$ cat src/rtl/int_sequencer_pkg.sv
// Shared types and constants for the interrupt entry/exit sequencer.
package int_sequencer_pkg;

  localparam int DATA_W           = 8;
  localparam int CCR_Z            = 0;
  localparam int CCR_N            = 1;
  localparam int CCR_C            = 2;
  localparam int CCR_V            = 3;
  localparam int FLAG_W           = CCR_V + 1;
  localparam int DRAIN_CYCLES_DEF = 3;
  localparam logic [DATA_W-1:0] VEC_ADDR = 8'h01;

  typedef enum logic [2:0] {
    IDLE     = 3'd0,
    DRAIN    = 3'd1,
    PUSH     = 3'd2,
    VEC      = 3'd3,
    REDIRECT = 3'd4,
    IN_ISR   = 3'd5
  } state_t;

endpackage

$ cat src/rtl/int_sequencer_if.sv
// Signal bundle between the interrupt sequencer and the core (fetch, hazard unit, memory arbiter).
interface int_sequencer_if;
  import int_sequencer_pkg::*;

  logic              int_in;
  logic              flush_busy;
  logic [DATA_W-1:0] pc_next;
  logic [DATA_W-1:0] sp_in;
  logic [FLAG_W-1:0] ccr_in;
  logic              rti_retire;
  logic              mem_gnt;
  logic [DATA_W-1:0] mem_rdata;
  logic              fetch_hold;
  logic              mem_req;
  logic              mem_we;
  logic [DATA_W-1:0] mem_addr;
  logic [DATA_W-1:0] mem_wdata;
  logic              sp_dec;
  logic              pc_load;
  logic [DATA_W-1:0] pc_val;
  logic              ccr_restore;
  logic [FLAG_W-1:0] ccr_saved;
  logic              in_isr;

  modport master (
    input  int_in, flush_busy, pc_next, sp_in, ccr_in, rti_retire, mem_gnt, mem_rdata,
    output fetch_hold, mem_req, mem_we, mem_addr, mem_wdata, sp_dec, pc_load, pc_val,
           ccr_restore, ccr_saved, in_isr
  );

  modport slave (
    output int_in, flush_busy, pc_next, sp_in, ccr_in, rti_retire, mem_gnt, mem_rdata,
    input  fetch_hold, mem_req, mem_we, mem_addr, mem_wdata, sp_dec, pc_load, pc_val,
           ccr_restore, ccr_saved, in_isr
  );

endinterface

$ cat src/rtl/int_sequencer_edge_latch.sv
// Rising-edge detector on the interrupt pin with a one-deep pending flag.
module int_edge_latch (
  input  logic clk,
  input  logic rst,
  input  logic i_int_in,
  input  logic i_clr,
  output logic o_pending
);

  logic r_int_q;
  logic r_pending;
  logic w_rise;

  assign w_rise = i_int_in & ~r_int_q;

  // A rise in the clearing cycle wins so that request is not lost.
  always_ff @(posedge clk) begin
    if (rst) begin
      r_int_q   <= 1'b0;
      r_pending <= 1'b0;
    end else begin
      r_int_q <= i_int_in;
      if (w_rise)
        r_pending <= 1'b1;
      else if (i_clr)
        r_pending <= 1'b0;
    end
  end

  assign o_pending = r_pending;

endmodule

$ cat src/rtl/int_sequencer.sv
// Interrupt entry/exit controller: drain, push return PC, fetch vector, redirect, restore flags on RTI.
module int_sequencer
  import int_sequencer_pkg::*;
#(
  parameter int DRAIN_CYCLES = DRAIN_CYCLES_DEF
) (
  input  logic            clk,
  input  logic            rst,
  int_sequencer_if.master io_seq
);

  state_t            r_state;
  logic [7:0]        r_cnt;
  logic [DATA_W-1:0] r_ret_pc;
  logic [DATA_W-1:0] r_vector;
  logic [FLAG_W-1:0] r_ccr_saved;
  logic              r_hold;
  logic              r_mem_req;
  logic              r_mem_we;
  logic              r_pc_load;
  logic              r_in_isr;

  logic              w_pending;
  logic              w_accept;
  logic              w_clr;
  logic [DATA_W-1:0] w_mem_addr;
  logic [DATA_W-1:0] w_mem_wdata;

  int_edge_latch u_edge (
    .clk       (clk),
    .rst       (rst),
    .i_int_in  (io_seq.int_in),
    .i_clr     (w_clr),
    .o_pending (w_pending)
  );

  assign w_accept = (r_state == IDLE) & w_pending & ~io_seq.flush_busy;
  assign w_clr    = (r_state == REDIRECT);

  // Registered outputs are set on the transition into the state that owns them.
  always_ff @(posedge clk) begin
    if (rst) begin
      r_state     <= IDLE;
      r_cnt       <= '0;
      r_ret_pc    <= '0;
      r_vector    <= '0;
      r_ccr_saved <= '0;
      r_hold      <= 1'b0;
      r_mem_req   <= 1'b0;
      r_mem_we    <= 1'b0;
      r_pc_load   <= 1'b0;
      r_in_isr    <= 1'b0;
    end else begin
      r_pc_load <= 1'b0;
      case (r_state)
        IDLE: if (w_accept) begin
          r_ret_pc <= io_seq.pc_next;
          r_cnt    <= 8'(DRAIN_CYCLES - 1);
          r_hold   <= 1'b1;
          r_state  <= DRAIN;
        end
        DRAIN: if (r_cnt == 8'd0) begin
          r_mem_req <= 1'b1;
          r_mem_we  <= 1'b1;
          r_state   <= PUSH;
        end else begin
          r_cnt <= r_cnt - 8'd1;
        end
        PUSH: if (io_seq.mem_gnt) begin
          r_ccr_saved <= io_seq.ccr_in;
          r_mem_we    <= 1'b0;
          r_state     <= VEC;
        end
        VEC: if (io_seq.mem_gnt) begin
          r_vector  <= io_seq.mem_rdata;
          r_mem_req <= 1'b0;
          r_pc_load <= 1'b1;
          r_state   <= REDIRECT;
        end
        REDIRECT: begin
          r_hold   <= 1'b0;
          r_in_isr <= 1'b1;
          r_state  <= IN_ISR;
        end
        IN_ISR: if (io_seq.rti_retire) begin
          r_in_isr <= 1'b0;
          r_state  <= IDLE;
        end
        default: r_state <= IDLE;
      endcase
    end
  end

  // The push address follows the live SP so the controller never keeps its own copy.
  always_comb begin
    w_mem_addr  = '0;
    w_mem_wdata = '0;
    if (r_state == PUSH) begin
      w_mem_addr  = io_seq.sp_in;
      w_mem_wdata = r_ret_pc;
    end else if (r_state == VEC) begin
      w_mem_addr = VEC_ADDR;
    end
  end

  assign io_seq.fetch_hold  = w_accept | r_hold;
  assign io_seq.mem_req     = r_mem_req;
  assign io_seq.mem_we      = r_mem_we;
  assign io_seq.mem_addr    = w_mem_addr;
  assign io_seq.mem_wdata   = w_mem_wdata;
  assign io_seq.sp_dec      = (r_state == PUSH) & io_seq.mem_gnt;
  assign io_seq.pc_load     = r_pc_load;
  assign io_seq.pc_val      = r_vector;
  assign io_seq.ccr_restore = (r_state == IN_ISR) & io_seq.rti_retire;
  assign io_seq.ccr_saved   = r_ccr_saved;
  assign io_seq.in_isr      = r_in_isr;

endmodule

$ cat src/flat_wrapper.sv
// flat-port wrapper written by rule: the top's interface ports become plain ports
module int_sequencer_flat import int_sequencer_pkg::*;
#(
  parameter int DRAIN_CYCLES = DRAIN_CYCLES_DEF
)
  (clk, rst, io_seq_int_in, io_seq_flush_busy, io_seq_pc_next, io_seq_sp_in, io_seq_ccr_in, io_seq_rti_retire, io_seq_mem_gnt, io_seq_mem_rdata, io_seq_fetch_hold, io_seq_mem_req, io_seq_mem_we, io_seq_mem_addr, io_seq_mem_wdata, io_seq_sp_dec, io_seq_pc_load, io_seq_pc_val, io_seq_ccr_restore, io_seq_ccr_saved, io_seq_in_isr);
  int_sequencer_if io_seq_i ();
  input  logic clk;
  input  logic rst;
  input wire logic [$bits(io_seq_i.int_in)-1:0] io_seq_int_in;
  input wire logic [$bits(io_seq_i.flush_busy)-1:0] io_seq_flush_busy;
  input wire logic [$bits(io_seq_i.pc_next)-1:0] io_seq_pc_next;
  input wire logic [$bits(io_seq_i.sp_in)-1:0] io_seq_sp_in;
  input wire logic [$bits(io_seq_i.ccr_in)-1:0] io_seq_ccr_in;
  input wire logic [$bits(io_seq_i.rti_retire)-1:0] io_seq_rti_retire;
  input wire logic [$bits(io_seq_i.mem_gnt)-1:0] io_seq_mem_gnt;
  input wire logic [$bits(io_seq_i.mem_rdata)-1:0] io_seq_mem_rdata;
  output wire logic [$bits(io_seq_i.fetch_hold)-1:0] io_seq_fetch_hold;
  output wire logic [$bits(io_seq_i.mem_req)-1:0] io_seq_mem_req;
  output wire logic [$bits(io_seq_i.mem_we)-1:0] io_seq_mem_we;
  output wire logic [$bits(io_seq_i.mem_addr)-1:0] io_seq_mem_addr;
  output wire logic [$bits(io_seq_i.mem_wdata)-1:0] io_seq_mem_wdata;
  output wire logic [$bits(io_seq_i.sp_dec)-1:0] io_seq_sp_dec;
  output wire logic [$bits(io_seq_i.pc_load)-1:0] io_seq_pc_load;
  output wire logic [$bits(io_seq_i.pc_val)-1:0] io_seq_pc_val;
  output wire logic [$bits(io_seq_i.ccr_restore)-1:0] io_seq_ccr_restore;
  output wire logic [$bits(io_seq_i.ccr_saved)-1:0] io_seq_ccr_saved;
  output wire logic [$bits(io_seq_i.in_isr)-1:0] io_seq_in_isr;
  assign io_seq_i.int_in = io_seq_int_in;
  assign io_seq_i.flush_busy = io_seq_flush_busy;
  assign io_seq_i.pc_next = io_seq_pc_next;
  assign io_seq_i.sp_in = io_seq_sp_in;
  assign io_seq_i.ccr_in = io_seq_ccr_in;
  assign io_seq_i.rti_retire = io_seq_rti_retire;
  assign io_seq_i.mem_gnt = io_seq_mem_gnt;
  assign io_seq_i.mem_rdata = io_seq_mem_rdata;
  assign io_seq_fetch_hold = io_seq_i.fetch_hold;
  assign io_seq_mem_req = io_seq_i.mem_req;
  assign io_seq_mem_we = io_seq_i.mem_we;
  assign io_seq_mem_addr = io_seq_i.mem_addr;
  assign io_seq_mem_wdata = io_seq_i.mem_wdata;
  assign io_seq_sp_dec = io_seq_i.sp_dec;
  assign io_seq_pc_load = io_seq_i.pc_load;
  assign io_seq_pc_val = io_seq_i.pc_val;
  assign io_seq_ccr_restore = io_seq_i.ccr_restore;
  assign io_seq_ccr_saved = io_seq_i.ccr_saved;
  assign io_seq_in_isr = io_seq_i.in_isr;
  int_sequencer #(.DRAIN_CYCLES(DRAIN_CYCLES)) u_core (.clk(clk), .rst(rst), .io_seq(io_seq_i));
endmodule
$ cat config.mk
export PLATFORM = ihp-sg13g2
export DESIGN_NAME = int_sequencer_flat
export DESIGN_NICKNAME = d
export VERILOG_FILES = /design/src/rtl/int_sequencer_pkg.sv /design/src/rtl/int_sequencer_if.sv /design/src/rtl/int_sequencer_edge_latch.sv /design/src/rtl/int_sequencer.sv /design/src/flat_wrapper.sv
export SDC_FILE = /design/constraint.sdc
export NUM_CORES = 1
export LEC_CHECK = 0
export ABC_AREA = 1
export BUFFER_PORTS_ARGS = -buffer_cell sg13g2_buf_4
export CAP_MARGIN = 40
export CORE_UTILIZATION = 52
export DETAILED_ROUTE_END_ITERATION = 8
export PLACE_DENSITY_LB_ADDON = 0.2
export RECOVER_POWER = 50
export SLEW_MARGIN = 5
export SYNTH_ARGS = -nofsm -noshare
export SYNTH_HDL_FRONTEND = slang
export SYNTH_HIERARCHICAL = 1
export SYNTH_SLANG_ARGS = --single-unit
$ cat constraint.sdc
create_clock -name clk -period 2.1 [get_ports clk]
set_clock_uncertainty 0.2 [all_clocks]
set_input_delay 0.105 -clock clk [delete_from_list [all_inputs] [get_ports clk]]
set_output_delay 0.105 -clock clk [all_outputs]
set_load 0.005 [all_outputs]
=== Word-level counts from Yosys, hierarchy flattened ===
Index checks and enable logic that the tools add are counted.

* Bits in registers: 38
* Input bits: 34
* Logic and storage cells: 74

* Add/sub/neg operators: 1
* Equality and inequality tests: 11
* Multiplexer cells: 23
* Bitwise gates (word level): 9
* Reduce and logical (&&, ||, !) cells: 18

{| class="wikitable"
|+ Operator list
! kind !! number
|-
| $mux W8 || 4
|-
| $pmux W3 S6 || 1
|-
| $pmux W8 S2 || 1
|-
| $mux W3 || 5
|-
| $reduce_bool A2 Y1 || 6
|-
| $reduce_and A2 Y1 || 5
|-
| $reduce_and A3 Y1 || 3
|-
| $logic_not A8 Y1 || 1
|-
| $mux W1 || 8
|-
| $ne A2 B2 Y1 const B || 4
|-
| $pmux W1 S2 || 4
|-
| $sub A8 B1 Y8 const B || 1
|-
| $eq A3 B2 Y1 const B || 2
|-
| $eq A3 B3 Y1 const B || 2
|-
| $and A1 B1 Y1 || 5
|-
| $reduce_and A5 Y1 || 1
|-
| $ne A2 B1 Y1 const B || 2
|-
| $eq A3 B1 Y1 const B || 1
|-
| $logic_not A3 Y1 || 1
|-
| $not A1 Y1 || 3
|-
| $reduce_or A2 Y1 || 1
|-
| $or A1 B1 Y1 || 1
|}

=== Depth between registers and ports, before layout ===
Gate-level depths: netlist of run 1.

* Depth in word-level cells: 5
* Gate-level depth with buffers: 9
* Depth with buffers taken out: 9

=== Cells and area by module ===
Netlist of run 1, hierarchy kept.

{| class="wikitable"
|+ Modules (own cells, without submodules)
! module !! times used !! cells an instance !! area each (µm²) !! seq. area each (µm²)
|-
| int_sequencer || 1 || 219 || 3246.0 || 1763.6
|-
| int_edge_latch || 1 || 9 || 156.0 || 98.0
|}

=== Worst setup path before layout of run 1 ===
Ideal clock, no wire load.

* Path kind: register to register
* Start: register u_core.r_cnt[0]
* End: register u_core.r_cnt[1]
* Arrival: 0.957 ns
* Data required time: 1.774 ns
* Setup slack: 0.817 ns
* Stages on the path, launching flop included: 10
* Period minus slack after synthesis: 1.283 ns
* Cells stage by stage: dfrbpq_1 > nor2_2 > nand3_1 > nor3_2 > nand3_1 > nand2_2 > nand2_2 > inv_4 > nand2_1 > a21oi_1

* Cells in the longest elaborated chain, start to end: 3
* Elaborated cells between the ends (all ways): 6
* Classes of those cells: add/sub: 1; eq/ne: 1; mux: 2; reduce/logical: 2

{| class="wikitable"
|+ RTL lines
! what !! line !! text
|-
| start: declaration || int_sequencer.sv:13 || <nowiki>logic [7:0] r_cnt;</nowiki>
|-
| start signal: assignment || int_sequencer.sv:58 || <nowiki>r_cnt <= 8'(DRAIN_CYCLES - 1);</nowiki>
|-
| start signal: assignment || int_sequencer.sv:67 || <nowiki>r_cnt <= r_cnt - 8'd1;</nowiki>
|-
| $sub A8 B1 Y8 / $logic_not A8 Y1 (equally long branches) || int_sequencer.sv:67, int_sequencer.sv:62 ||
|-
| $mux W8 / $ne A2 B2 Y1 (equally long branches) || n/a ||
|-
| $pmux W8 S2 / $reduce_and A3 Y1 (equally long branches) || n/a ||
|}

Parallel ways exist; a longest one is shown, timed or not. The select of a mux whose other input is x is not followed.
A chain may end at the register's enable or synchronous reset.

=== Worst setup path in the final report of run 1 ===
* Start: register u_core.r_state[1]
* End: output port io_seq_mem_addr[5]

* Cells in the longest elaborated chain, start to end: 2

{| class="wikitable"
|+ RTL lines
! what !! line !! text
|-
| start: declaration || int_sequencer.sv:12 || <nowiki>state_t r_state;</nowiki>
|-
| start signal: assignment || int_sequencer.sv:43 || <nowiki>r_state <= IDLE;</nowiki>
|-
| start signal: assignment || int_sequencer.sv:60 || <nowiki>r_state <= DRAIN;</nowiki>
|-
| start signal: assignment || int_sequencer.sv:65 || <nowiki>r_state <= PUSH;</nowiki>
|-
| $eq A3 B2 Y1 || int_sequencer.sv:98 || <nowiki>if (r_state == PUSH) begin</nowiki>
|-
| $mux W8 || int_sequencer.sv:98 ||
|-
| end: declaration || flat_wrapper.sv:21 || <nowiki>output wire logic [$bits(io_seq_i.mem_addr)-1:0] io_seq_mem_addr;</nowiki>
|}

Every way passes these cells.

==> flow_metrics.env, run 1 <==
export IMPL_status="complete, no violations"
export IMPL_criticalPathCategory="register to output port"
export IMPL_slew_headroom_pct=86.4
export IMPL_cp_start_kind="register"
export IMPL_crit_buf_inv=6
export IMPL_fin_nets=406
export IMPL_dp_hpwl_mm=5.70
export IMPL_dieArea_mm2=0.0134
export IMPL_top_level_ports=69
export IMPL_multiInputGateArea_mm2=0.00122
export IMPL_crit_fanout=8
export IMPL_powerDensity_mw_per_mm2=445
export IMPL_synth_largest_area_cell="dfrbpq_1"
export IMPL_ant_nets=0
export IMPL_clk_insertion_delay_late_ns=0.22
export IMPL_tap_cell_count=0
export IMPL_first_global_vias=1939
export IMPL_post_route_period_util_pct=82.6
export IMPL_n_fill_cell=252
export IMPL_start_util_pct=53.5
export IMPL_final_seq_area_mm2=0.00186
export IMPL_grt_max_degree=9
export IMPL_drv_cap=0
export IMPL_yosysUniqueCellTypes=24
export IMPL_hold_class="input port to register"
export IMPL_grt_use_total_pct=8.41
export IMPL_die_y_um=116
export IMPL_synthCells=228
export IMPL_yosys_cell_count_top_type="dfrbpq_1"
export IMPL_cts_root_buffer="buf_4"
export IMPL_grt_pass1_wl_mm=12.5
export IMPL_critical_path_depth=9
export IMPL_ys_ff_latch=38
export IMPL_drv_fanout=0
export IMPL_finalMaxSlewViolations=0
export IMPL_preCtsSetupSlack_ns=0.630
export IMPL_end_kind="output port"
export IMPL_die_width_um=116
export IMPL_cts_tree="done"
export IMPL_hold_viol_final=0
export IMPL_cpLargestDelayFamily="buffers and inverters"
export IMPL_slowest_delay_ns=0.23
export IMPL_synth_seq_area_share_pct=54.7
export IMPL_gp_congestion=0.513
export IMPL_diodes=0
export IMPL_netlist_area_mm2=0.00340
export IMPL_slowest_stage="dfrbpq_1"
export IMPL_drt_initial_drc_count=118
export IMPL_power_leakage_nw=115
export IMPL_synth_top_area_share_pct=54.7
export IMPL_drive_above_1_share_pct=16.1
export IMPL_wl_per_cell_um=21.7
export IMPL_num_rows=21
export IMPL_critical_path_cell_chain="inv_1, nor2_1, inv_1, nor2_1, inv_1, buf_1, buf_1, nor2b_1, buf_4"
export IMPL_antenna_found_initial=0
export IMPL_tightest_slew_ns=0.342
export IMPL_layout_min_cycle_time_ns=1.74
export IMPL_synth_common_cells="38 x dfrbpq_1, 37 x inv_1, 31 x a21oi_1"
export IMPL_cts_max_level=3
export IMPL_clock_sinks=38
export IMPL_fmax_ghz=0.576
export IMPL_numPortBuffers=68
export IMPL_syn_avg_cell_area_um2=14.9
export IMPL_setup_viol=0
export IMPL_cts_inserted_buffers=9
export IMPL_vias_per_cell=5.23
export IMPL_ys_warn_count=5
export IMPL_fin_ws_ns=0.365
export IMPL_overflow=0
export IMPL_cts_buffer_depth=2
export IMPL_drc=0
export IMPL_num_vias=1945
export IMPL_finalSetupTns_ns=0
export IMPL_critPathArrivalTime_ns=1.43
export IMPL_min_path_cells=4
export IMPL_area_growth_pct=52.5
export IMPL_core_area_mm2=0.00636
export IMPL_cp_data_required_time_ns=1.79
export IMPL_ir_worst_vdd_v=0.00449
export IMPL_rr_worst_depth=9
export IMPL_grt_setup_unrepaired="no"
export IMPL_critical_path_most_common_cell="inv_1"
export IMPL_dominantRegCellSynth="dfrbpq_1"
export IMPL_yosys_top_cells_area="dfrbpq_1 55%, a21oi_1 8.3%, o21ai_1 7.5%"
export IMPL_clk_pin_slew_ns=0.04
export IMPL_drt_total_wl_mm=8.09
export IMPL_drt_first_pass_iters=4
## state kept, by name, summed over array words and instances (netlist names)
name / cells
u_core/io_seq.mem_we: 1
u_core/r_cnt: 8
u_core/io_seq.ccr_saved: 4
u_core/io_seq.pc_load: 1
u_core/r_ret_pc: 8
u_core/io_seq.in_isr: 1
u_core/io_seq.mem_req: 1
u_core/io_seq.pc_val: 8
u_core/r_hold: 1
u_core/u_edge/o_pending: 1
u_core/r_state: 3
u_core/u_edge/r_int_q: 1
## through the flow
stage	hold slack, ns	std cells	cell area [um2]	power (W)	util [%]
6_report	0.0687	372	5190	0.00231	81.6
5_1_grt	0.0541	372	5190	0.00244	81.6
4_1_cts	0.0411	372	5220	0.00233	82.0
3_5_place_dp	0.0668	336	4670	0.00198	73.4
3_3_place_gp	0.0641	336	4670	0.00196	73.4
2_1_floorplan	-0.0422	264	3660	0.00173	-
## kinds of logic (layout without fill, tap and decap cells)
| family | after synthesis | count (layout) | synth area share (%) |
|---|---|---|---|
| buf+inv | 46 | 154 | 8.27 |
| flops | 38 | 38 | 54.7 |
| simple gates | 80 | 80 | 19.6 |
| xor+xnor | 2 | 2 | 0.853 |
| other cells | 2 | 38 | 0.427 |
| compound gates | 60 | 60 | 16.1 |
## routing by layer
metal	track usage (%)	routed length, um	vias to the layer above
Metal1	-	-	1013
Metal2	24.8	4720	872
Metal3	10.8	3050	60
Metal4	0	317	0
Metal5	0	0	-
## worst register-to-register path, stage by stage, from the launching register on
cell	delay [ns]
dfrbpq_1	0.21
nor2_1	0.12
nand3_1	0.15
nor3_1	0.27
nand3_1	0.12
nand2_1	0.11
nand2_2	0.17
inv_4	0.06
nor2b_1	0.04
nor3_1	0.09
## area by class of cell
cell class              instances  share of cell area (%)
flip-flops and latches         38                    35.9
multi-input cells             142                    23.6
inverters                      39                    4.23
clock inverters                 2                   0.210
clock buffers                   9                    2.52
repair buffers                104                    28.3
tie cells                      38                    5.31
## power by group
part / internal [W] / switching, W
combinational: 0.000311 / 0.000410
sequential: 0.00120 / 0.0000677
clock: 0.000160 / 0.000163
total: 0.00167 / 0.000641
## timing repair
item                                   CTS  global route
gates resized for setup                  0             0
hold buffers                            25             0
setup buffers                            0             0
endpoints found under the hold margin   29             0
## final timing paths
kind                              to  slack, ns          startpoint
setup reg to reg     u_core/r_cnt[0]       0.42     u_core/r_cnt[0]
setup / recovery  io_seq_mem_addr[5]       0.36   u_core/r_state[1]
hold reg to reg   u_core/r_ret_pc[5]       0.09  u_core/r_ret_pc[5]
hold / removal    u_core/r_ret_pc[7]       0.07   io_seq_flush_busy
## cells in the final DEF (no fill, tap or decap)
cell,netlist,layout
nand2_2,3,1
nand3_1,6,6
inv_2,1,1
buf_4,1,57
nand2_1,19,21
o21ai_1,28,28
nand3b_1,1,1
a21o_1,1,1
dlygate4sd3_1,0,25
inv_1,37,39
nor4_1,2,2
dlygate4sd2_1,0,19
inv_4,1,1
nor2b_1,12,12
nor3_1,3,4
nand4_1,2,2
a21oi_1,31,31
dfrbpq_1,38,38
buf_1,4,12
xnor2_1,2,2
tiehi,2,38
and2_1,1,1
nor2_1,28,30
(Power assumes the default switching activity.)
==> inputs of run 2 (changes only) <==
--- a/config.mk
+++ b/config.mk
@@ -8,7 +8,7 @@
 export ABC_AREA = 1
 export BUFFER_PORTS_ARGS = -buffer_cell sg13g2_buf_4
 export CAP_MARGIN = 40
-export CORE_UTILIZATION = 52
+export CORE_UTILIZATION = 51
 export DETAILED_ROUTE_END_ITERATION = 8
 export PLACE_DENSITY_LB_ADDON = 0.2
 export RECOVER_POWER = 50
==> constraint.sdc (replaced) <==
create_clock -name clk -period 1.6 [get_ports clk]
set_clock_uncertainty 0.2 [all_clocks]
set_input_delay 0.08 -clock clk [delete_from_list [all_inputs] [get_ports clk]]
set_output_delay 0.08 -clock clk [all_outputs]
set_load 0.005 [all_outputs]
==> run 2 against run 1 <==
Effect of this change:
- design area increased by 1.7%
- total power increased by 36%
- utilization increased by 0.44 points
- die area up 1.4%
- register-to-register slack lost 0.29 ns
- wire length up 1.2%
- setup slack worse by 0.23 ns
- non-clock buffer count is 7 higher
- global-route usage is 0.092 points higher
- largest cell class unchanged
==> flow_metrics.env, run 2 (synthesis results as in run 1) <==
export IMPL_status="complete, no violations"
export IMPL_diodes=0
export IMPL_layout_min_cycle_time_ns=1.47
export IMPL_gp_congestion=0.514
export IMPL_grt_setup_unrepaired="no"
export IMPL_end_kind="register"
export IMPL_drt_total_wl_mm=8.19
export IMPL_hold_class="register to register"
export IMPL_start_util_pct=52.8
export IMPL_slowest_delay_ns=0.23
export IMPL_post_route_period_util_pct=91.6
export IMPL_r2r_slack_ns=0.13
export IMPL_drive_above_1_share_pct=19.5
export IMPL_tap_cell_count=0
export IMPL_ir_worst_vdd_v=0.00948
export IMPL_cts_inserted_buffers=9
export IMPL_tightest_slew_ns=0.255
export IMPL_clock_sinks=38
export IMPL_worst_r2r_startpoint="u_core/r_state[0]"
export IMPL_drv_cap=0
export IMPL_r2r_end="u_core/r_ret_pc[4]"
export IMPL_finalSetupTns_ns=0
export IMPL_grt_pass1_wl_mm=12.8
export IMPL_rr_worst_depth=6
export IMPL_die_y_um=117
export IMPL_multiInputGateArea_mm2=0.00124
export IMPL_min_path_cells=2
export IMPL_top_level_ports=69
export IMPL_ant_nets=0
export IMPL_core_area_mm2=0.00644
export IMPL_worstHoldStart="u_core/io_seq.pc_val[4]"
export IMPL_setup_viol=0
export IMPL_whs_ns=0.0888
export IMPL_criticalPathCategory="register to register"
export IMPL_grt_max_degree=9
export IMPL_cp_data_required_time_ns=1.49
export IMPL_fin_nets=413
export IMPL_num_vias=1951
export IMPL_final_common_cell="buf_4"
export IMPL_clk_pin_slew_ns=0.04
export IMPL_dp_cells=340
export IMPL_drc=0
export IMPL_cts_buffer_depth=2
export IMPL_final_cell_mix="60 x buf_4, 38 x tiehi, 37 x inv_1, 37 x dfrbpq_1, 31 x a21oi_1"
export IMPL_slew_headroom_pct=89.8
export IMPL_fin_cells=379
export IMPL_cpLargestDelayFamily="buffers and inverters"
export IMPL_first_global_vias=1946
export IMPL_critical_path_cell_chain="inv_1, nand4_1, buf_1, buf_1, buf_1, a21oi_1"
export IMPL_area_growth_pct=55.2
export IMPL_critPathArrivalTime_ns=1.35
export IMPL_grt_use_total_pct=8.50
export IMPL_critical_path_most_common_cell="buf_1"
export IMPL_final_util_pct=82.0
export IMPL_finalMaxSlewViolations=0
export IMPL_slowest_stage="dfrbpq_1"
export IMPL_dp_hpwl_mm=5.97
export IMPL_power_leakage_nw=116
export IMPL_clk_insertion_delay_late_ns=0.22
export IMPL_drv_fanout=0
export IMPL_cts_root_buffer="buf_4"
export IMPL_die_width_um=117
export IMPL_fmax_ghz=0.683
export IMPL_hold_end="u_core/io_seq.pc_val[4]"
export IMPL_cp_start_kind="register"
export IMPL_n_fill_cell=249
export IMPL_crit_fanout=8
export IMPL_powerDensity_mw_per_mm2=596
export IMPL_overflow=0
export IMPL_num_rows=21
export IMPL_final_seq_area_mm2=0.00186
export IMPL_vias_per_cell=5.15
export IMPL_hold_viol_final=0
export IMPL_cts_max_level=3
export IMPL_numPortBuffers=68
export IMPL_wl_per_cell_um=21.6
export IMPL_dieArea_mm2=0.0136
export IMPL_drt_initial_drc_count=157
export IMPL_drt_first_pass_iters=4
export IMPL_cts_tree="done"
export IMPL_crit_buf_inv=4
export IMPL_antenna_found_initial=0
## run 2: stage by stage
| stage | total power [W] | area, um2 | setup WS (ns) |
|---|---|---|---|
| finish | 0.00315 | 5280 | 0.135 |
| global route | 0.00332 | 5280 | 0.0148 |
| CTS | 0.00307 | 5260 | 0.0196 |
| detailed placement | 0.00261 | 4700 | 0.115 |
| global placement | 0.00257 | 4700 | 0.218 |
| floorplan | 0.00227 | 3660 | 0.317 |
## run 2: how the worst max path moves through the flow
| stage | start | endpoint | depth (start not counted) | slack [ns] |
|---|---|---|---|---|
| final | u_core/r_state[0] | u_core/r_ret_pc[4] | 6 | 0.13 |
| after global routing | u_core/r_state[1] | io_seq_mem_addr[5] | 9 | 0.01 |
| after CTS | u_core/r_state[1] | io_seq_mem_wdata[5] | 9 | 0.02 |
| after detailed placement | u_core/r_cnt[0] | u_core/r_cnt[0] | 9 | 0.12 |
| after global placement | u_core/r_state[1] | io_seq_mem_wdata[6] | 9 | 0.22 |
| after floorplan | u_core/r_cnt[0] | u_core/r_cnt[1] | 9 | 0.32 |
## run 2: final cells by class
type	instances	share of cell area [%]
flip-flops and latches	38	35.3
repair buffers	111	29.0
multi-input cells	142	23.6
tie cells	38	5.22
inverters	39	4.23
clock buffers	9	2.47
clock inverters	2	0.206
## run 2: power breakdown
group          internal, W  switching [W]
clock             0.000210       0.000210
sequential         0.00157      0.0000979
combinational     0.000483       0.000572
total              0.00227       0.000879
## run 2: metal layers
metal / global-route usage [%] / up-vias / wire (um)
Metal3: 10.6 / 76 / 3030
Metal1: - / 1021 / -
Metal5: 0 / - / 0
Metal2: 25.1 / 854 / 4640
Metal4: 0.316 / 0 / 515
## run 2: what timing repair did
item | in CTS | in global routing
gates resized for setup | 4 | 4
hold endpoints to repair | 26 | 0
pin swaps | 0 | 1
setup endpoints to repair | 9 | 13
hold buffers | 25 | 0
setup buffers | 0 | 3
## run 2: worst reg2reg max path, stage delays in order, from the launching register on
cell,delay (ns)
dfrbpq_1,0.23
inv_1,0.12
nand4_1,0.20
buf_1,0.19
buf_1,0.17
buf_1,0.13
a21oi_1,0.10
